The PDK used here is ASAP7 with modified .lib files: the timing, capacitance and power values were changed, while the .lef, .gds and wire RC files are unchanged. All results below are for the modified .lib, and differ from what the original PDK gives.

<file path="src/rtl/univ_shift_reg.sv">
// ---------------------------------------------------------------------------
// univ_shift_reg
//   Universal shift register with a built-in serialise burst engine.
//
//   In IDLE, the register is driven by a 3-bit mode select (hold, shift
//   right/left, parallel load, rotate right/left, clear). A start request
//   loads pin and runs a WIDTH-cycle burst. During the burst, sout_r presents
//   pin[0] .. pin[WIDTH-1], one bit per enabled cycle. done pulses for one
//   cycle when the burst completes.
//
//   Optional feature macro: USR_ROTATE_EN
//     defined   : modes 100/101 rotate right/left.
//     undefined : modes 100/101 hold q, and no rotate logic is built.
//
// Parameters
//   WIDTH     : register width, legal range 2..64.
//   RESET_VAL : value loaded into q on reset and on the clear mode.
//
// Ports
//   clk     in   clock; all state changes on the rising edge.
//   rst     in   synchronous active-high reset; overrides everything else.
//   en      in   clock enable; when low, q, state and cnt are frozen.
//   mode    in   [2:0] operation select, used only while idle.
//   pin     in   [WIDTH-1:0] parallel data in.
//   sin_r   in   serial in for right shift; enters at q[WIDTH-1].
//   sin_l   in   serial in for left shift; enters at q[0].
//   start   in   begin a serialise burst (idle only).
//   q       out  [WIDTH-1:0] register contents.
//   sout_r  out  q[0].
//   sout_l  out  q[WIDTH-1].
//   busy    out  high while a burst is in progress.
//   done    out  one-cycle pulse after the final burst cycle.
// ---------------------------------------------------------------------------
module univ_shift_reg #(
    parameter int               WIDTH     = 8,
    parameter logic [WIDTH-1:0] RESET_VAL = '0
) (
    input  logic             clk,
    input  logic             rst,
    input  logic             en,
    input  logic [2:0]       mode,
    input  logic [WIDTH-1:0] pin,
    input  logic             sin_r,
    input  logic             sin_l,
    input  logic             start,
    output logic [WIDTH-1:0] q,
    output logic             sout_r,
    output logic             sout_l,
    output logic             busy,
    output logic             done
);

    localparam int CNT_W = $clog2(WIDTH);
    localparam logic [CNT_W-1:0] CNT_LAST = CNT_W'(WIDTH - 1);

    localparam logic [2:0] M_HOLD  = 3'b000;
    localparam logic [2:0] M_SHR   = 3'b001;
    localparam logic [2:0] M_SHL   = 3'b010;
    localparam logic [2:0] M_LOAD  = 3'b011;
    localparam logic [2:0] M_ROR   = 3'b100;
    localparam logic [2:0] M_ROL   = 3'b101;
    localparam logic [2:0] M_CLR   = 3'b110;

    typedef enum logic {
        IDLE  = 1'b0,
        SHIFT = 1'b1
    } state_e;

    state_e           state_q, state_d;
    logic [CNT_W-1:0] cnt_q,   cnt_d;
    logic [WIDTH-1:0] q_q,     q_d;
    logic             done_q,  done_d;

    // -----------------------------------------------------------------------
    // Idle-mode datapath: the value q would take under the current mode.
    // -----------------------------------------------------------------------
    logic [WIDTH-1:0] mode_nxt;

    always_comb begin
        mode_nxt = q_q;
        case (mode)
            M_HOLD: mode_nxt = q_q;
            M_SHR:  mode_nxt = {sin_r, q_q[WIDTH-1:1]};
            M_SHL:  mode_nxt = {q_q[WIDTH-2:0], sin_l};
            M_LOAD: mode_nxt = pin;
`ifdef USR_ROTATE_EN
            M_ROR:  mode_nxt = {q_q[0], q_q[WIDTH-1:1]};
            M_ROL:  mode_nxt = {q_q[WIDTH-2:0], q_q[WIDTH-1]};
`endif
            M_CLR:  mode_nxt = RESET_VAL;
            // 111, plus 100/101 when rotation is not built, hold q.
            default: mode_nxt = q_q;
        endcase
    end

    // -----------------------------------------------------------------------
    // Next-state logic.
    // done_d defaults to 0 and is not gated by en, so a done pulse always
    // lasts exactly one clock, even when en drops right after the burst.
    // -----------------------------------------------------------------------
    always_comb begin
        state_d = state_q;
        cnt_d   = cnt_q;
        q_d     = q_q;
        done_d  = 1'b0;

        if (en) begin
            case (state_q)
                IDLE: begin
                    if (start) begin
                        // start wins over mode: capture the burst word.
                        q_d     = pin;
                        cnt_d   = '0;
                        state_d = SHIFT;
                    end else begin
                        q_d = mode_nxt;
                    end
                end
                SHIFT: begin
                    if (cnt_q != CNT_LAST) begin
                        q_d   = {sin_r, q_q[WIDTH-1:1]};
                        cnt_d = cnt_q + 1'b1;
                    end else begin
                        // The last bit has been presented for its cycle.
                        // Hold q and return to idle.
                        state_d = IDLE;
                        done_d  = 1'b1;
                    end
                end
                default: begin
                    state_d = IDLE;
                end
            endcase
        end
    end

    // -----------------------------------------------------------------------
    // State registers. Reset is synchronous and overrides en.
    // -----------------------------------------------------------------------
    always_ff @(posedge clk) begin
        if (rst) begin
            q_q     <= RESET_VAL;
            state_q <= IDLE;
            cnt_q   <= '0;
            done_q  <= 1'b0;
        end else begin
            q_q     <= q_d;
            state_q <= state_d;
            cnt_q   <= cnt_d;
            done_q  <= done_d;
        end
    end

    assign q      = q_q;
    assign sout_r = q_q[0];
    assign sout_l = q_q[WIDTH-1];
    assign busy   = (state_q == SHIFT);
    assign done   = done_q;

endmodule
</file>
<file path="config.mk">
export PLATFORM = asap7
export DESIGN_NAME = univ_shift_reg
export DESIGN_NICKNAME = d
export VERILOG_FILES = /design/src/rtl/univ_shift_reg.sv
export SDC_FILE = /design/constraint.sdc
export NUM_CORES = 1
export LEC_CHECK = 0
export ABC_AREA = 1
export BUFFER_PORTS_ARGS = -buffer_cell BUFx2_ASAP7_75t_R
export CORE_MARGIN = 1
export CORE_UTILIZATION = 40
export CORNER = TC
export DETAILED_ROUTE_END_ITERATION = 12
export SLEW_MARGIN = 20
export SYNTH_ARGS = -nofsm -noshare
export SYNTH_HDL_FRONTEND = slang
export SYNTH_SLANG_ARGS = --single-unit
export TC_NLDM_LIB_FILES = /design/modified/asap7sc7p5t_AO_RVT_TT_nldm_211120.lib /design/modified/asap7sc7p5t_INVBUF_RVT_TT_nldm_220122.lib /design/modified/asap7sc7p5t_OA_RVT_TT_nldm_211120.lib /design/modified/asap7sc7p5t_SIMPLE_RVT_TT_nldm_211120.lib /design/modified/asap7sc7p5t_SEQ_RVT_TT_nldm_220123.lib
</file>
<file path="constraint.sdc">
# times in ps, capacitances in fF
create_clock -name clk -period 430 [get_ports clk]
set_clock_uncertainty 20 [all_clocks]
set_input_delay 0 -clock clk [delete_from_list [all_inputs] [get_ports clk]]
set_output_delay 0 -clock clk [all_outputs]
set_load 0.5 [all_outputs]
</file>
<file path="asap7_excerpts/config.mk">
# Some lines of asap7/config.mk
# The design's config.mk overrides what is set with ?=.
export DONT_USE_CELLS          = *x1p*_ASAP7* *xp*_ASAP7*
export DONT_USE_CELLS          += SDF* ICG*
export PLACE_DENSITY ?= 0.60
export MIN_ROUTING_LAYER       ?= M2
export MIN_CLK_ROUTING_LAYER   ?= M4
export MAX_ROUTING_LAYER       ?= M7
</file>
<file path="asap7_excerpts/tech.lef">
# Some lines of asap7/lef/asap7_tech_1x_201209.lef
LAYER M1
  TYPE ROUTING ;
  DIRECTION VERTICAL ;
  PITCH 0.036 ;
  WIDTH 0.018 ;
END M1
LAYER M2
  TYPE ROUTING ;
  DIRECTION HORIZONTAL ;
  WIDTH 0.018 ;
  PITCH 0.045 0.036 ;
END M2
LAYER M3
  TYPE ROUTING ;
  DIRECTION VERTICAL ;
  PITCH 0.036 ;
  WIDTH 0.018 ;
END M3
LAYER M4
  TYPE ROUTING ;
  DIRECTION HORIZONTAL ;
  PITCH 0.048 ;
  WIDTH 0.024 ;
END M4
LAYER M5
  TYPE ROUTING ;
  DIRECTION VERTICAL ;
  PITCH 0.048 ;
  WIDTH 0.024 ;
END M5
LAYER M6
  TYPE ROUTING ;
  DIRECTION HORIZONTAL ;
  PITCH 0.064 ;
  WIDTH 0.032 ;
END M6
LAYER M7
  TYPE ROUTING ;
  DIRECTION VERTICAL ;
  PITCH 0.064 ;
  WIDTH 0.032 ;
  TYPE ROUTING ;
  DIRECTION VERTICAL ;
END M7
# Some lines of asap7/lef/asap7sc7p5t_28_R_1x_220121a.lef
SITE asap7sc7p5t
  CLASS CORE ;
  SIZE 0.054 BY 0.270 ;
END asap7sc7p5t
</file>
<file path="asap7_excerpts/setRC.tcl">
# Some lines of asap7/setRC.tcl
# kohm/um and fF/um, for estimates until the routed wires are extracted.
set_layer_rc -layer M2 -resistance 4.62311E-02 -capacitance 1.84542E-01
set_layer_rc -layer M3 -resistance 3.63251E-02 -capacitance 1.53955E-01
set_layer_rc -layer M4 -resistance 2.03083E-02 -capacitance 1.89434E-01
set_layer_rc -layer M5 -resistance 1.93005E-02 -capacitance 1.71593E-01
set_layer_rc -layer M6 -resistance 1.18619E-02 -capacitance 1.76146E-01
set_layer_rc -layer M7 -resistance 1.25311E-02 -capacitance 1.47030E-01
set_wire_rc -signal -resistance 3.23151E-02 -capacitance 1.73323E-01
set_wire_rc -clock -resistance 5.13971E-02 -capacitance 1.44549E-01
</file>
<file path="asap7_excerpts/modified/cells.lib">
/* modified .lib: these are not the original PDK's values */
/* Excerpt of the modified library that the flow read. It holds, for a selection of cell families,
   the type with the most instances after synthesis of run 1. Some cells of the worst setup path
   after layout of run 1 are included. Delay tables are given for some arcs of that path, cut to the
   rows and columns near its slews and loads. Of an arc's conditions, only those that set its delay
   on the path are kept. The other tables are samples, cut to their first index points. All files
   have the units and conditions of the first. Everything else is left out. */
/* /design/modified/asap7sc7p5t_AO_RVT_TT_nldm_211120.lib (modified) */
library (asap7sc7p5t_AO_RVT_TT_nldm_211120) {
  delay_model : table_lookup;
  capacitive_load_unit (1,ff);
  leakage_power_unit : "1pW";
  time_unit : "1ps";
  voltage_unit : "1V";
  nom_voltage : 0.7;
  lu_table_template (delay_template_7x7_x1) {
    variable_1 : input_net_transition;
    variable_2 : total_output_net_capacitance;
  }
  power_lut_template (power_template_7x7_x1) {
    variable_1 : input_transition_time;
    variable_2 : total_output_net_capacitance;
  }
  cell (AOI21x1_ASAP7_75t_R) {
    area : 0.11664;
    leakage_power () {
      value : 215.83;
    }
    pin (Y) {
      direction : output;
      function : "(!A1 * !B) + (!A2 * !B)";
      timing () {
        related_pin : "A2";
        timing_sense : negative_unate;
        timing_type : combinational;
        cell_rise (delay_template_7x7_x1) {
          index_1 ("5, 10, 20");
          index_2 ("1.44, 2.88");
          values ( \
            "10.466, 14.9473", \
            "11.591, 16.0774", \
            "13.7358, 18.2538" \
          );
        }
      }
      internal_power () {
        related_pin : "B";
        when : "(!A1 * !A2)";
        rise_power (power_template_7x7_x1) {
          index_1 ("5, 10, 20");
          index_2 ("0.36, 0.72");
          values ( \
            "0.192779, 0.195779", \
            "0.188413, 0.192144", \
            "0.188214, 0.188168" \
          );
        }
      }
    }
    pin (A1) {
      direction : input;
      capacitance : 1.03464;
    }
    pin (A2) {
      direction : input;
      capacitance : 0.895859;
    }
    pin (B) {
      direction : input;
      capacitance : 1.05496;
    }
  }
}
/* /design/modified/asap7sc7p5t_INVBUF_RVT_TT_nldm_220122.lib (modified) */
library (asap7sc7p5t_INVBUF_RVT_TT_nldm_211120) {
  lu_table_template (delay_template_7x7_x1) {
    variable_1 : input_net_transition;
    variable_2 : total_output_net_capacitance;
  }
  cell (BUFx2_ASAP7_75t_R) {
    area : 0.0729;
    leakage_power () {
      value : 255.117;
    }
    pin (Y) {
      direction : output;
      function : "A";
      timing () {
        related_pin : "A";
        timing_sense : positive_unate;
        timing_type : combinational;
        cell_fall (delay_template_7x7_x1) {
          index_1 ("10, 20");
          index_2 ("1.44, 2.88, 5.76");
          values ( \
            "22.3713, 25.7794, 31.6218", \
            "26.4561, 29.7692, 35.5372" \
          );
        }
      }
    }
    pin (A) {
      direction : input;
      capacitance : 0.491537;
    }
  }
  cell (INVx1_ASAP7_75t_R) {
    area : 0.04374;
    leakage_power () {
      value : 54.7399;
    }
    pin (Y) {
      direction : output;
      function : "!A";
      timing () {
        related_pin : "A";
        timing_sense : negative_unate;
        timing_type : combinational;
        cell_rise (delay_template_7x7_x1) {
          index_1 ("40, 80, 160");
          index_2 ("5.76, 11.52, 23.04");
          values ( \
            "53.5489, 83.7674, 144.449", \
            "72.7883, 104.457, 164.86", \
            "100.193, 142.174, 206.369" \
          );
        }
      }
    }
    pin (A) {
      direction : input;
      capacitance : 0.570334;
    }
  }
}
/* /design/modified/asap7sc7p5t_OA_RVT_TT_nldm_211120.lib (modified) */
library (asap7sc7p5t_OA_RVT_TT_nldm_211120) {
  lu_table_template (delay_template_7x7_x1) {
    variable_1 : input_net_transition;
    variable_2 : total_output_net_capacitance;
  }
  power_lut_template (power_template_7x7_x1) {
    variable_1 : input_transition_time;
    variable_2 : total_output_net_capacitance;
  }
  cell (OAI21x1_ASAP7_75t_R) {
    area : 0.11664;
    leakage_power () {
      value : 177.908;
    }
    pin (Y) {
      direction : output;
      function : "(!A1 * !A2) + (!B)";
      timing () {
        related_pin : "B";
        timing_sense : negative_unate;
        timing_type : combinational;
        when : "(!A1 * A2)";
        cell_fall (delay_template_7x7_x1) {
          index_1 ("20, 40, 80");
          index_2 ("2.88, 5.76, 11.52");
          values ( \
            "15.6921, 22.3281, 35.7086", \
            "20.3006, 27.8514, 41.1301", \
            "26.7157, 36.5991, 51.9275" \
          );
        }
      }
      internal_power () {
        related_pin : "B";
        when : "(!A1 * A2)";
        rise_power (power_template_7x7_x1) {
          index_1 ("5, 10");
          index_2 ("0.72, 1.44, 2.88");
          values ( \
            "0.255012, 0.257751, 0.262152", \
            "0.247584, 0.252545, 0.254348" \
          );
        }
      }
    }
    pin (A1) {
      direction : input;
      capacitance : 1.03453;
    }
    pin (A2) {
      direction : input;
      capacitance : 0.885822;
    }
    pin (B) {
      direction : input;
      capacitance : 1.16314;
    }
  }
}
/* /design/modified/asap7sc7p5t_SIMPLE_RVT_TT_nldm_211120.lib (modified) */
library (asap7sc7p5t_SIMPLE_RVT_TT_nldm_211120) {
  lu_table_template (delay_template_7x7_x1) {
    variable_1 : input_net_transition;
    variable_2 : total_output_net_capacitance;
  }
  cell (AND2x4_ASAP7_75t_R) {
    area : 0.1458;
    leakage_power () {
      value : 359.488;
    }
    pin (Y) {
      direction : output;
      function : "(A * B)";
      timing () {
        related_pin : "A";
        timing_sense : positive_unate;
        timing_type : combinational;
        cell_rise (delay_template_7x7_x1) {
          index_1 ("5, 10, 20");
          index_2 ("2.88, 5.76");
          values ( \
            "19.4424, 23.1073", \
            "20.6778, 24.3501", \
            "22.9904, 26.6481" \
          );
        }
      }
    }
    pin (A) {
      direction : input;
      capacitance : 0.992135;
    }
    pin (B) {
      direction : input;
      capacitance : 0.956824;
    }
  }
  cell (NAND2x1_ASAP7_75t_R) {
    area : 0.08748;
    leakage_power () {
      value : 131.379;
    }
    pin (Y) {
      direction : output;
      function : "(!A) + (!B)";
      timing () {
        related_pin : "A";
        timing_sense : negative_unate;
        timing_type : combinational;
        cell_rise (delay_template_7x7_x1) {
          index_1 ("5, 10, 20");
          index_2 ("0.72, 1.44");
          values ( \
            "13.8015, 17.7439", \
            "16.083, 20.1548", \
            "20.9484, 24.9435" \
          );
        }
      }
    }
    pin (A) {
      direction : input;
      capacitance : 1.13871;
    }
    pin (B) {
      direction : input;
      capacitance : 1.13888;
    }
  }
  cell (NOR2x1_ASAP7_75t_R) {
    area : 0.08748;
    leakage_power () {
      value : 143.61;
    }
    pin (Y) {
      direction : output;
      function : "(!A * !B)";
      timing () {
        related_pin : "A";
        timing_sense : negative_unate;
        timing_type : combinational;
        cell_fall (delay_template_7x7_x1) {
          index_1 ("20, 40");
          index_2 ("1.44, 2.88, 5.76");
          values ( \
            "13.1414, 17.0378, 24.5309", \
            "17.5919, 22.452, 30.2277" \
          );
        }
      }
    }
    pin (A) {
      direction : input;
      capacitance : 1.22166;
    }
    pin (B) {
      direction : input;
      capacitance : 1.24096;
    }
  }
  cell (OR4x1_ASAP7_75t_R) {
    area : 0.10206;
    leakage_power () {
      value : 112.81;
    }
    pin (Y) {
      direction : output;
      function : "(A) + (B) + (C) + (D)";
      timing () {
        related_pin : "A";
        timing_sense : positive_unate;
        timing_type : combinational;
        cell_rise (delay_template_7x7_x1) {
          index_1 ("5, 10");
          index_2 ("0.72, 1.44");
          values ( \
            "10.9322, 13.4154", \
            "12.305, 14.7765" \
          );
        }
      }
    }
    pin (A) {
      direction : input;
      capacitance : 0.769066;
    }
    pin (B) {
      direction : input;
      capacitance : 0.711893;
    }
    pin (C) {
      direction : input;
      capacitance : 0.706632;
    }
    pin (D) {
      direction : input;
      capacitance : 0.731729;
    }
  }
}
/* /design/modified/asap7sc7p5t_SEQ_RVT_TT_nldm_220123.lib (modified) */
library (asap7sc7p5t_SEQ_RVT_TT_nldm_220123) {
  lu_table_template (delay_template_7x7) {
    variable_1 : input_net_transition;
    variable_2 : total_output_net_capacitance;
  }
  power_lut_template (passive_power_template_7x1) {
    variable_1 : input_transition_time;
  }
  cell (DFFHQNx1_ASAP7_75t_R) {
    area : 0.2916;
    leakage_power () {
      value : 397.445;
    }
    pin (QN) {
      direction : output;
      function : "IQN";
      timing () {
        related_pin : "CLK";
        timing_sense : non_unate;
        timing_type : rising_edge;
        cell_rise (delay_template_7x7) {
          index_1 ("20, 40, 80");
          index_2 ("2.88, 5.76, 11.52");
          values ( \
            "76.9771, 92.8123, 120.937", \
            "83.4134, 99.2435, 127.385", \
            "92.2586, 108.094, 136.229" \
          );
        }
      }
    }
    pin (CLK) {
      direction : input;
      capacitance : 0.555441;
      internal_power () {
        when : "(!D * !QN)";
        fall_power (passive_power_template_7x1) {
          index_1 ("5, 10, 20");
          values ( \
            "0.378732, 0.376467, 0.372574" \
          );
        }
      }
    }
    pin (D) {
      direction : input;
      capacitance : 0.653822;
    }
    ff (IQN,IQNN) {
      clocked_on : "CLK";
      next_state : "!D";
    }
  }
}
</file>
Results with the modified .lib:
Cells and area after synthesis of run 1, for the excerpt's cell types:

Instances and area
* INVx1: count 25, area of all instances 1.094 um2
* AOI21x1: count 20, area of all instances 2.333 um2
* NOR2x1: count 15, area of all instances 1.312 um2
* DFFHQNx1: count 13, area of all instances 3.791 um2
* OAI21x1: count 13, area of all instances 1.516 um2
* NAND2x1: count 10, area of all instances 0.875 um2
* OR4x1: count 8, area of all instances 0.816 um2
* BUFx2: count 5, area of all instances 0.364 um2
* AND2x4: count 1, area of all instances 0.146 um2
* other types (15): count 31, area of all instances 3.718 um2
* all cells: count 141, area of all instances 15.965 um2

Worst setup path after layout of run 1, arc by arc:

Loads are pin plus wire capacitance. Wire resistance can move a delay away from a plain table lookup.

* path kind: flip-flop to flip-flop
* clock arrival at the launching flip-flop: 48.1 ps

Arcs
* DFFHQNx1: pins CLK->QN, edges rise->rise, wire delay to the input 0.0 ps, input slew 30.7 ps, output load 9.49 fF, cell delay 114.0 ps, output arrival 162.1 ps
* BUFx3: pins A->Y, edges rise->rise, wire delay to the input 0.6 ps, input slew 114.2 ps, output load 9.63 fF, cell delay 54.1 ps, output arrival 216.8 ps
* NOR2x1: pins A->Y, edges rise->fall, wire delay to the input 0.6 ps, input slew 39.1 ps, output load 1.55 fF, cell delay 17.7 ps, output arrival 235.0 ps
* AOI21x1: pins A2->Y, edges fall->rise, wire delay to the input 0.1 ps, input slew 17.9 ps, output load 2.29 fF, cell delay 15.9 ps, output arrival 251.0 ps
* OAI21x1: pins B->Y, edges rise->fall, wire delay to the input 0.2 ps, input slew 22.4 ps, output load 9.58 fF, cell delay 31.3 ps, output arrival 282.5 ps
* INVx1: pins A->Y, edges fall->rise, wire delay to the input 1.1 ps, input slew 54.8 ps, output load 6.75 fF, cell delay 65.7 ps, output arrival 349.3 ps
* AOI21x1: pins A1->Y, edges rise->fall, wire delay to the input 0.6 ps, input slew 93.2 ps, output load 0.68 fF, cell delay 17.0 ps, output arrival 366.9 ps
* BUFx2: pins A->Y, edges fall->fall, wire delay to the input 0.1 ps, input slew 19.4 ps, output load 0.81 fF, cell delay 24.8 ps, output arrival 391.7 ps

* arrival time: 391.8 ps
* data required time: 457.9 ps
* path slack: 66.1 ps

Results with the modified .lib:
==> impl_results.md, run 1 <==
* Share of layout cells above drive strength 1 at 44.8%
* Syn avg cell area at 0.113 sq um
* Largest net degree at the start of global routing at 12
* Final Cycle Share at 84.6%
* CP delay by family, top: buffers and inverters
* Final net count at 228
* Sequential power share at 34.6%
* Max Cap Viol at 0
* Worst Hold Class: in2reg
* Peak fanout along the critical path at 11
* Reg2reg setup slack at 66 ps
* DRT iter0 DRCs at 17
* Seq/Total Area, Yosys at 23.7%
* Die height at 8.32 microns
* Most frequent cells in the layout: BUFx2, INVx1, AOI21x1
* Ys Warns at 1
* Placement Cell Area at 18.2 sq um
* Vias in the first global route at 1,539
* Clock root buffer: BUFx2
* CTS Sinks at 13
* Slowest CP cell: DFFHQNx1
* Peak supply drop at 1.05 mV
* Total global-route track usage at 7.04%
* CP required at 458 ps
* Starting Density at 41.0%
* Post-CTS Resized at 0
* Reg-to-Reg End: q[2]
* Status: finished, final reports clean
* DR WL/cell at 1.34 microns
* # Post-CTS Setup Buffers at 0
* Total wire length at 344 microns
* Min cycle time layout at 364 ps
* Final Slew Violations at 0
* Commonest non-fill, non-tap cell in the layout: BUFx2
* DIE WIDTH at 8.32 microns
* Switch Pwr at 0.0371 mW
* ANT nets after route at 0
* Setup CP Type: reg2reg
* Worst Setup Slack, final at 66.1 ps
* Crit path DAT at 392 ps
* CTS HTree Levels at 1
* CP Launch Type: flip-flop
* Antenna diodes at 0
* GPL Wtd Cong at 0.481
* Clock Latency Late Sink at 48 ps
* P_leak at 29.1 nW
* CTS tree: done
* Hold path cells at 6
* #FFs+latches synth at 13
* Vias per cell at 5.45
* Critical hold path startpoint: start
* WHS Endpoint: q[1]
* Die area at 69.2 sq um
* DRC violations left at 0
* Largest stage delay, worst path at 114 ps
* Least-Margin Pin Slew at 153 ps
* Post-Syn Area at 16.0 sq um
* Post-DP HPWL at 253 microns
* Clock slew at reported path FFs at 31 ps
* Power density cells at 3760 mW/mm^2
* First-pass GRT wire length at 619 microns
* CP bufs+invs at 3
* Port bufs at 28
* Hold Fails Final Rpt at 0
* Pre-CTS setup slack at 91.5 ps
* RSZ-0062 raised after global routing: no
* Setup violators final at 0
* Gr ovfl total at 0
* I/O pin count at 29
* Combinational fraction of design power at 42.7%
* Critical Path, Cell by Cell: BUFx3 -> NOR2x1 -> AOI21x1 -> OAI21x1 -> INVx1 -> AOI21x1 -> BUFx2
* Slew margin rel. at 52.3%
* Post-synthesis net count at 158
* Site row count at 23
* Sum of negative setup slack at 0 ps
* Via count at 1,395
* Switching Share at 45.3%
* Final instance area at 21.8 sq um
* Endpoint class of the critical path: flip-flop
* FMAX at 2750 MHz
* 1st-pass router iterations at 2
* Unique masters post-synth at 24
* Cells after Synth at 141
* Most used cell, CP: AOI21x1
* Core ar. at 38.9 sq um
* Reg-to-reg startpoint: busy
* CTS Buf Count at 3
* Area delta synth->final at 36.4%
* P_int at 0.0448 mW
* Reg2Reg Depth at 7
* Clock Power Share at 22.6%
* Maximum root-to-sink buffer count at 2
* Final hold slack at 1.34 ps
## timing repair
action	4_1_cts	5_1_grt
endpoints found under the hold margin	13	0
hold buffers	46	0
setup endpoints to repair	0	0
## routing by layer
| metal | share of wire [%] | wire (microns) | vias to the layer above | GRT usage (%) |
|---|---|---|---|---|
| M1 | - | - | 586 | - |
| M2 | 34 | 118 | 720 | 13.4 |
| M3 | 52 | 178 | 65 | 15.3 |
| M4 | 8.1 | 28 | 24 | 3.05 |
| M5 | 5.2 | 18 | 0 | 2.24 |
| M6 | 0 | 0 | 0 | 0 |
| M7 | 0 | 0 | - | 0 |
## cells by family after synthesis
group | synth area share (%)
flops | 23.7
buf+inv | 18.6
compound gates | 30.4
simple gates | 27.2
## sequential cells by signal (all words and copies together), names as in the netlist
signal	flops
done	1
busy	1
cnt_q	3
q	8
## per-stage QoR
step,power (mW),util [%],cells
after floorplan,0.0531,-,141
after global placement,0.0577,46.7,206
after detailed placement,0.0579,46.7,206
after CTS,0.0821,56.0,256
after global routing,0.0855,56.0,256
final,0.0819,56.0,256
## worst min-delay path, delay by kind of cell
| kind | cells | cell delay (ps) |
|---|---|---|
| AOI/OAI and AO/OA | 3 | 26 |
| buffers and inverters | 3 | 64 |
## how the worst max path moves through the flow
stage          start    to  slack, ps  cells past startpoint
2_1_floorplan   busy  q[1]        180                      8
3_3_place_gp    busy  q[2]         97                      6
3_5_place_dp    busy  q[6]         92                      6
4_1_cts         busy  q[5]         67                      7
5_1_grt         busy  q[4]         53                      7
6_report        busy  q[2]         66                      7
## synth_stat cells
library cell  instances  area (sq um)
OR2x2                 8         0.700
NOR2x2                1         0.146
INVx1                25          1.09
BUFx16f               1         0.321
DFFHQNx1             13          3.79
CKINVDCx16            1         0.437
BUFx3                 2         0.175
OA211x2               1         0.117
BUFx6f                1         0.146
BUFx2                 5         0.365
OR4x1                 8         0.816
AND4x1                1         0.102
AND2x4                1         0.146
INVx6                 1         0.117
NOR2x1               15          1.31
OA21x2                1         0.102
BUFx12f               1         0.262
INVx2                 1        0.0583
OAI21x1              13          1.52
AOI21x1              20          2.33
NAND2x1              10         0.875
AO21x1                9         0.787
NOR3x1                1         0.160
AND2x2                1        0.0875
## power groups by stage
stage                     Sequential, mW  Clock (mW)  Combinational [mW]
after floorplan                   0.0284           0              0.0247
after global placement            0.0294           0              0.0283
after detailed placement          0.0293           0              0.0286
after CTS                         0.0284      0.0187              0.0350
after global routing              0.0285      0.0196              0.0374
final                             0.0284      0.0186              0.0350
## layout make-up
class                           count  area [sq um]
Fill cell                         241          17.1
Multi-Input combinational cell     90          9.20
Timing Repair Buffer               75          5.48
Sequential cell                    13          3.79
Inverter                           28          1.71
Tap cell                           46          1.34
Clock buffer                        3         0.219
Clock inverter                      1        0.0437
(Power assumes the default switching activity.)
==> run 2, diff against run 1 <==
--- a/config.mk
+++ b/config.mk
@@ -5,7 +5,7 @@
 export SDC_FILE = /design/constraint.sdc
 export NUM_CORES = 1
 export LEC_CHECK = 0
-export ABC_AREA = 1
+export ABC_AREA = 0
 export BUFFER_PORTS_ARGS = -buffer_cell BUFx2_ASAP7_75t_R
 export CORE_MARGIN = 1
 export CORE_UTILIZATION = 40
==> constraint.sdc (replaced) <==
# times in ps, capacitances in fF
create_clock -name clk -period 380 [get_ports clk]
set_clock_uncertainty 20 [all_clocks]
set_input_delay 0 -clock clk [delete_from_list [all_inputs] [get_ports clk]]
set_output_delay 0 -clock clk [all_outputs]
set_load 0.5 [all_outputs]
Results with the modified .lib:
==> impl_results.md, run 2 <==
* Min cycle time layout at 331 ps
* CTS Sinks at 13
* # Post-CTS Setup Buffers at 0
* Largest net degree at the start of global routing at 16
* CP bufs+invs at 3
* Share of the synthesized area in the top cell type at 24.1%
* Seq/Total Area, Yosys at 24.1%
* P_int at 0.0500 mW
* Antenna diodes at 0
* Critical Path, Cell by Cell: BUFx3 -> AO32x1 -> AO222x2 -> BUFx2 -> OA211x2 -> BUFx2
* DIE WIDTH at 8.27 microns
* Site row count at 22
* Routed wl M4 at 35 microns
* Ys Warns at 1
* Power density cells at 4390 mW/mm^2
* Port bufs at 28
* Worst Hold Class: in2reg
* Core ar. at 36.9 sq um
* GPL Wtd Cong at 0.469
* Gr ovfl total at 0
* P_leak at 25.2 nW
* Combinational fraction of design power at 38.9%
* Clock root buffer: BUFx2
* First-pass GRT wire length at 588 microns
* Post-CTS Resized at 0
* DRT iter0 DRCs at 51
* Crit path DAT at 361 ps
* Final hold slack at 4.99 ps
* Clock Latency Late Sink at 48 ps
* M3 WL at 171 microns
* Die area at 68.4 sq um
* Hold Fails Final Rpt at 0
* Hold_buf cts at 31
* Switching Share at 41.2%
* CP Launch Type: flip-flop
* Largest stage delay, worst path at 105 ps
* Post-synthesis net count at 148
* Share of layout cells above drive strength 1 at 52.3%
* CTS HTree Levels at 1
* Area delta synth->final at 23.4%
* Synth area leaders: DFFHQNx1, BUFx6f, OA211x2
* Peak fanout along the critical path at 15
* Ys flop type: DFFHQNx1
* CTS tree: done
* Cells after Synth at 131
* Post-synth top cells: INVx1, DFFHQNx1, AND3x1, AO21x1, OA211x2
* Clock slew at reported path FFs at 31 ps
* Final net count at 194
* CP delay by family, top: compound AO/OA/AOI/OAI gates
* Unique masters post-synth at 28
* Slew margin rel. at 67.9%
* ANT nets after route at 0
* Post-Syn Area at 15.7 sq um
* Least-Margin Pin Slew at 103 ps
* Maximum root-to-sink buffer count at 2
* I/O pin count at 29
* Most frequent cells in the layout: BUFx2, INVx1, DFFHQNx1
* #FFs+latches synth at 13
* Sequential power share at 36.5%
* Final Cycle Share at 87.1%
* Post-DP HPWL at 247 microns
* Clock Power Share at 24.6%
* Status: finished, final reports clean
* FMAX at 3020 MHz
* DR WL/cell at 1.59 microns
* CTS Buf Count at 3
* Commonest non-fill, non-tap cell in the layout: BUFx2
* Slowest CP cell: DFFHQNx1
* Switch Pwr at 0.0351 mW
* Vias in the first global route at 1,336
* Wl on M2 at 123 microns
* Syn avg cell area at 0.120 sq um
* Die height at 8.27 microns
* Starting Density at 42.6%
* Cell taking the most area after synthesis: DFFHQNx1
* Most used cell, CP: BUFx2
* Total global-route track usage at 6.74%
* Setup CP Type: reg2reg
* Async set-reset flop share out of synthesis at 0%
* DRC violations left at 0
* Max FFs per register at 8
* Setup violators final at 0
* Vias per cell at 6.24
* Peak supply drop at 1.41 mV
* Sum of negative setup slack at 0 ps
* RSZ-0062 raised after global routing: no
* Via count at 1,373
* Most frequent cell after synthesis: INVx1
* 1st-pass router iterations at 2
* Endpoint class of the critical path: flip-flop
* Total wire length at 350 microns
* Final Slew Violations at 0
* Max Cap Viol at 0
* CP required at 410 ps
[run 2: tightest hold or removal path, stage by stage]
cell and delay [ps]:
BUFx2 17, AND3x1 16, AO222x2 19, BUFx2 19
OA211x2 24
[run 2: metal layers]
metal,part of all wire [%],vias up,GRT usage (%)
M6,0,0,0
M3,49,85,13.5
M4,10,19,2.64
M5,5.4,0,2.26
M1,-,557,-
M7,0,-,0
M2,35,712,14.4
[run 2: cell type report]
cell class / count / area, sq um
Inverter: 17 / 0.787
Multi-Input combinational cell: 82 / 8.89
Timing Repair Buffer: 60 / 4.39
Tap cell: 44 / 1.28
Sequential cell: 13 / 3.79
Clock inverter: 1 / 0.0437
Clock buffer: 3 / 0.219
Fill cell: 225 / 17.5
[run 2: path summary, 6_finish.rpt]
| kind | startpoint | endpoint | slack (ps) | depth (start not counted) |
|---|---|---|---|---|
| setup / recovery | busy | q[7] | 49 | 6 |
| hold reg to reg | cnt_q[1] | cnt_q[1] | 56 | 2 |
| hold / removal | sin_l | q[0] | 5 | 5 |
| setup reg to reg | busy | q[7] | 49 | 6 |
[run 2: power by group through the flow]
stage               Sequential, mW  Clock [mW]  Combinational (mW)
finish                      0.0311      0.0209              0.0331
global route                0.0313      0.0225              0.0349
CTS                         0.0311      0.0214              0.0329
detailed placement          0.0322           0              0.0283
global placement            0.0322           0              0.0282
floorplan                   0.0314           0              0.0267
[run 2: cell families after synthesis]
kind of cell	count (synthesis)	synth area share (%)
DFF	13	24.1
AOI/OAI and AO/OA	40	30.8
buffers and inverters	36	19.4
and+or+nand+nor	42	25.8
[run 2: through the flow]
stage | setup WS, ps | std cells | power [mW] | cell area [sq um] | util [%]
4_1_cts | 51.6 | 220 | 0.0854 | 19.4 | 52.6
3_3_place_gp | 92.3 | 185 | 0.0605 | 16.9 | 45.8
2_1_floorplan | 137 | 131 | 0.0582 | 15.7 | -
6_report | 48.9 | 220 | 0.0851 | 19.4 | 52.6
3_5_place_dp | 88.9 | 185 | 0.0605 | 16.9 | 45.8
5_1_grt | 41.9 | 220 | 0.0887 | 19.4 | 52.6
==> run 3, diff against run 2 <==
--- a/config.mk
+++ b/config.mk
@@ -11,6 +11,9 @@
 export CORE_UTILIZATION = 40
 export CORNER = TC
 export DETAILED_ROUTE_END_ITERATION = 12
+export GPL_ROUTABILITY_DRIVEN = 1
+export MAX_ROUTING_LAYER = M5
+export SETUP_SLACK_MARGIN = 30.0
 export SLEW_MARGIN = 20
 export SYNTH_ARGS = -nofsm -noshare
 export SYNTH_HDL_FRONTEND = slang
Results with the modified .lib:
==> impl_results.md, run 3 (synthesis results as in run 2) <==
* M4 global-route usage at 2.40%
* Post-DP HPWL at 249 microns
* Hold path cells at 5
* Sum of negative setup slack at 0 ps
* Post-Layout Cell Count at 220
* Port bufs at 28
* Peak fanout along the critical path at 15
* CTS tree: done
* CTS Buf Count at 3
* Reg2Reg Depth at 6
* Largest net degree at the start of global routing at 16
* Total global-route track usage at 8.48%
* Multi-input logic area at 8.89 sq um
* Global Route M2 Usage at 14.3%
* Largest stage delay, worst path at 105 ps
* Hold Fails Final Rpt at 0
* Fillers at 231
* Pre-CTS setup slack at 89.8 ps
* GR Layer Usage M3 at 13.1%
* Area delta synth->final at 23.4%
* DIE WIDTH at 8.27 microns
* Peak supply drop at 1.19 mV
* 1st-pass router iterations at 2
* Site row count at 22
* Endpoint class of the critical path: flip-flop
* Placement Cell Area at 16.9 sq um
* GPL Wtd Cong at 0.514
* Setup violators final at 0
* Final instance area at 19.4 sq um
* RSZ-0062 raised after global routing: no
* FMAX at 3030 MHz
* Max Cap Viol at 0
* Total power draw at 0.0850 mW
* Maximum root-to-sink buffer count at 2
* Core ar. at 36.9 sq um
* GR peak layer: M2
* P_leak at 25.2 nW
* Critical Path, Cell by Cell: BUFx3 -> AO32x1 -> AO222x2 -> BUFx2 -> OA211x2 -> BUFx2
* # placed instances at 185
* Starting Density at 42.6%
* Util after Layout at 52.6%
* Final Slew Violations at 0
* DR WL/cell at 1.57 microns
* CP Launch Type: flip-flop
* CTS Sinks at 13
* # Post-CTS Setup Buffers at 0
* Crit path DAT at 359 ps
* Slew margin rel. at 68.0%
* DRT iter0 DRCs at 40
* Setup CP Type: reg2reg
* Clock Latency Late Sink at 49 ps
* Die height at 8.27 microns
* Post-CTS Resized at 0
* Least-Margin Pin Slew at 102 ps
* Die area at 68.4 sq um
* Status: finished, final reports clean
* Clock root buffer: BUFx2
* First-pass GRT wire length at 574 microns
* Worst Hold Class: in2reg
* Vias in the first global route at 1,282
* CTS HTree Levels at 1
* Final net count at 194
* Min cycle time layout at 330 ps
* Power density cells at 4380 mW/mm^2
* Commonest non-fill, non-tap cell in the layout: BUFx2
* Final Cycle Share at 86.7%
* Final hold slack at 4.55 ps
* ANT nets after route at 0
* Vias per cell at 6.31
* Via count at 1,388
* I/O pin count at 29
* Total wire length at 346 microns
* Most frequent cells in the layout: BUFx2, INVx1, DFFHQNx1
* Gr ovfl total at 0
* Clock slew at reported path FFs at 31 ps
* Max FFs per register at 8
* Antenna diodes at 0
* DRC violations left at 0
* CP required at 410 ps
* Register Area at 3.79 sq um
* Worst Setup Slack, final at 50.4 ps
* Share of layout cells above drive strength 1 at 52.3%
* Slowest CP cell: DFFHQNx1
* Most used cell, CP: BUFx2
-- run 3: cell counts in the layout (fill, tap and decap cells not counted) --
No cell type changed its count.
-- run 3: layout make-up --
| class | count | area share (%) |
|---|---|---|
| repair buffers | 60 | 22.6 |
| inverters | 17 | 4.06 |
| clock buffers | 3 | 1.13 |
| flip-flops and latches | 13 | 19.5 |
| well taps | 44 | 6.61 |
| multi-input cells | 82 | 45.8 |
| clock inverters | 1 | 0.225 |
-- run 3: routing by layer --
layer,wire [microns],part of all wire (%)
M5,15,4.3
M6,0,0
M4,33,9.5
M7,0,0
M2,131,38
M3,165,48
-- run 3: power breakdown --
part           switching (mW)  total, mW  internal, mW
combinational          0.0175     0.0329        0.0154
sequential            0.00236     0.0311        0.0288
clock                  0.0151     0.0210       0.00585
-- run 3: final timing paths --
| path | start | to | slack [ps] |
|---|---|---|---|
| max | busy | q[7] | 50 |
| min reg2reg | cnt_q[1] | cnt_q[1] | 56 |
| max reg2reg | busy | q[7] | 50 |
| min | sin_l | q[0] | 5 |
-- run 3: timing repair --
item | in CTS | in global routing
hold endpoints to repair | 13 | 0
hold buffers | 31 | 0
endpoints found under the setup margin | 0 | 0
-- run 3: worst max-delay path, delay by kind of cell, from the launching register on --
kind	cells	cell delay (ps)
AO/OA/AOI/OAI	3	105
flip-flops	1	105
buffers and inverters	3	100
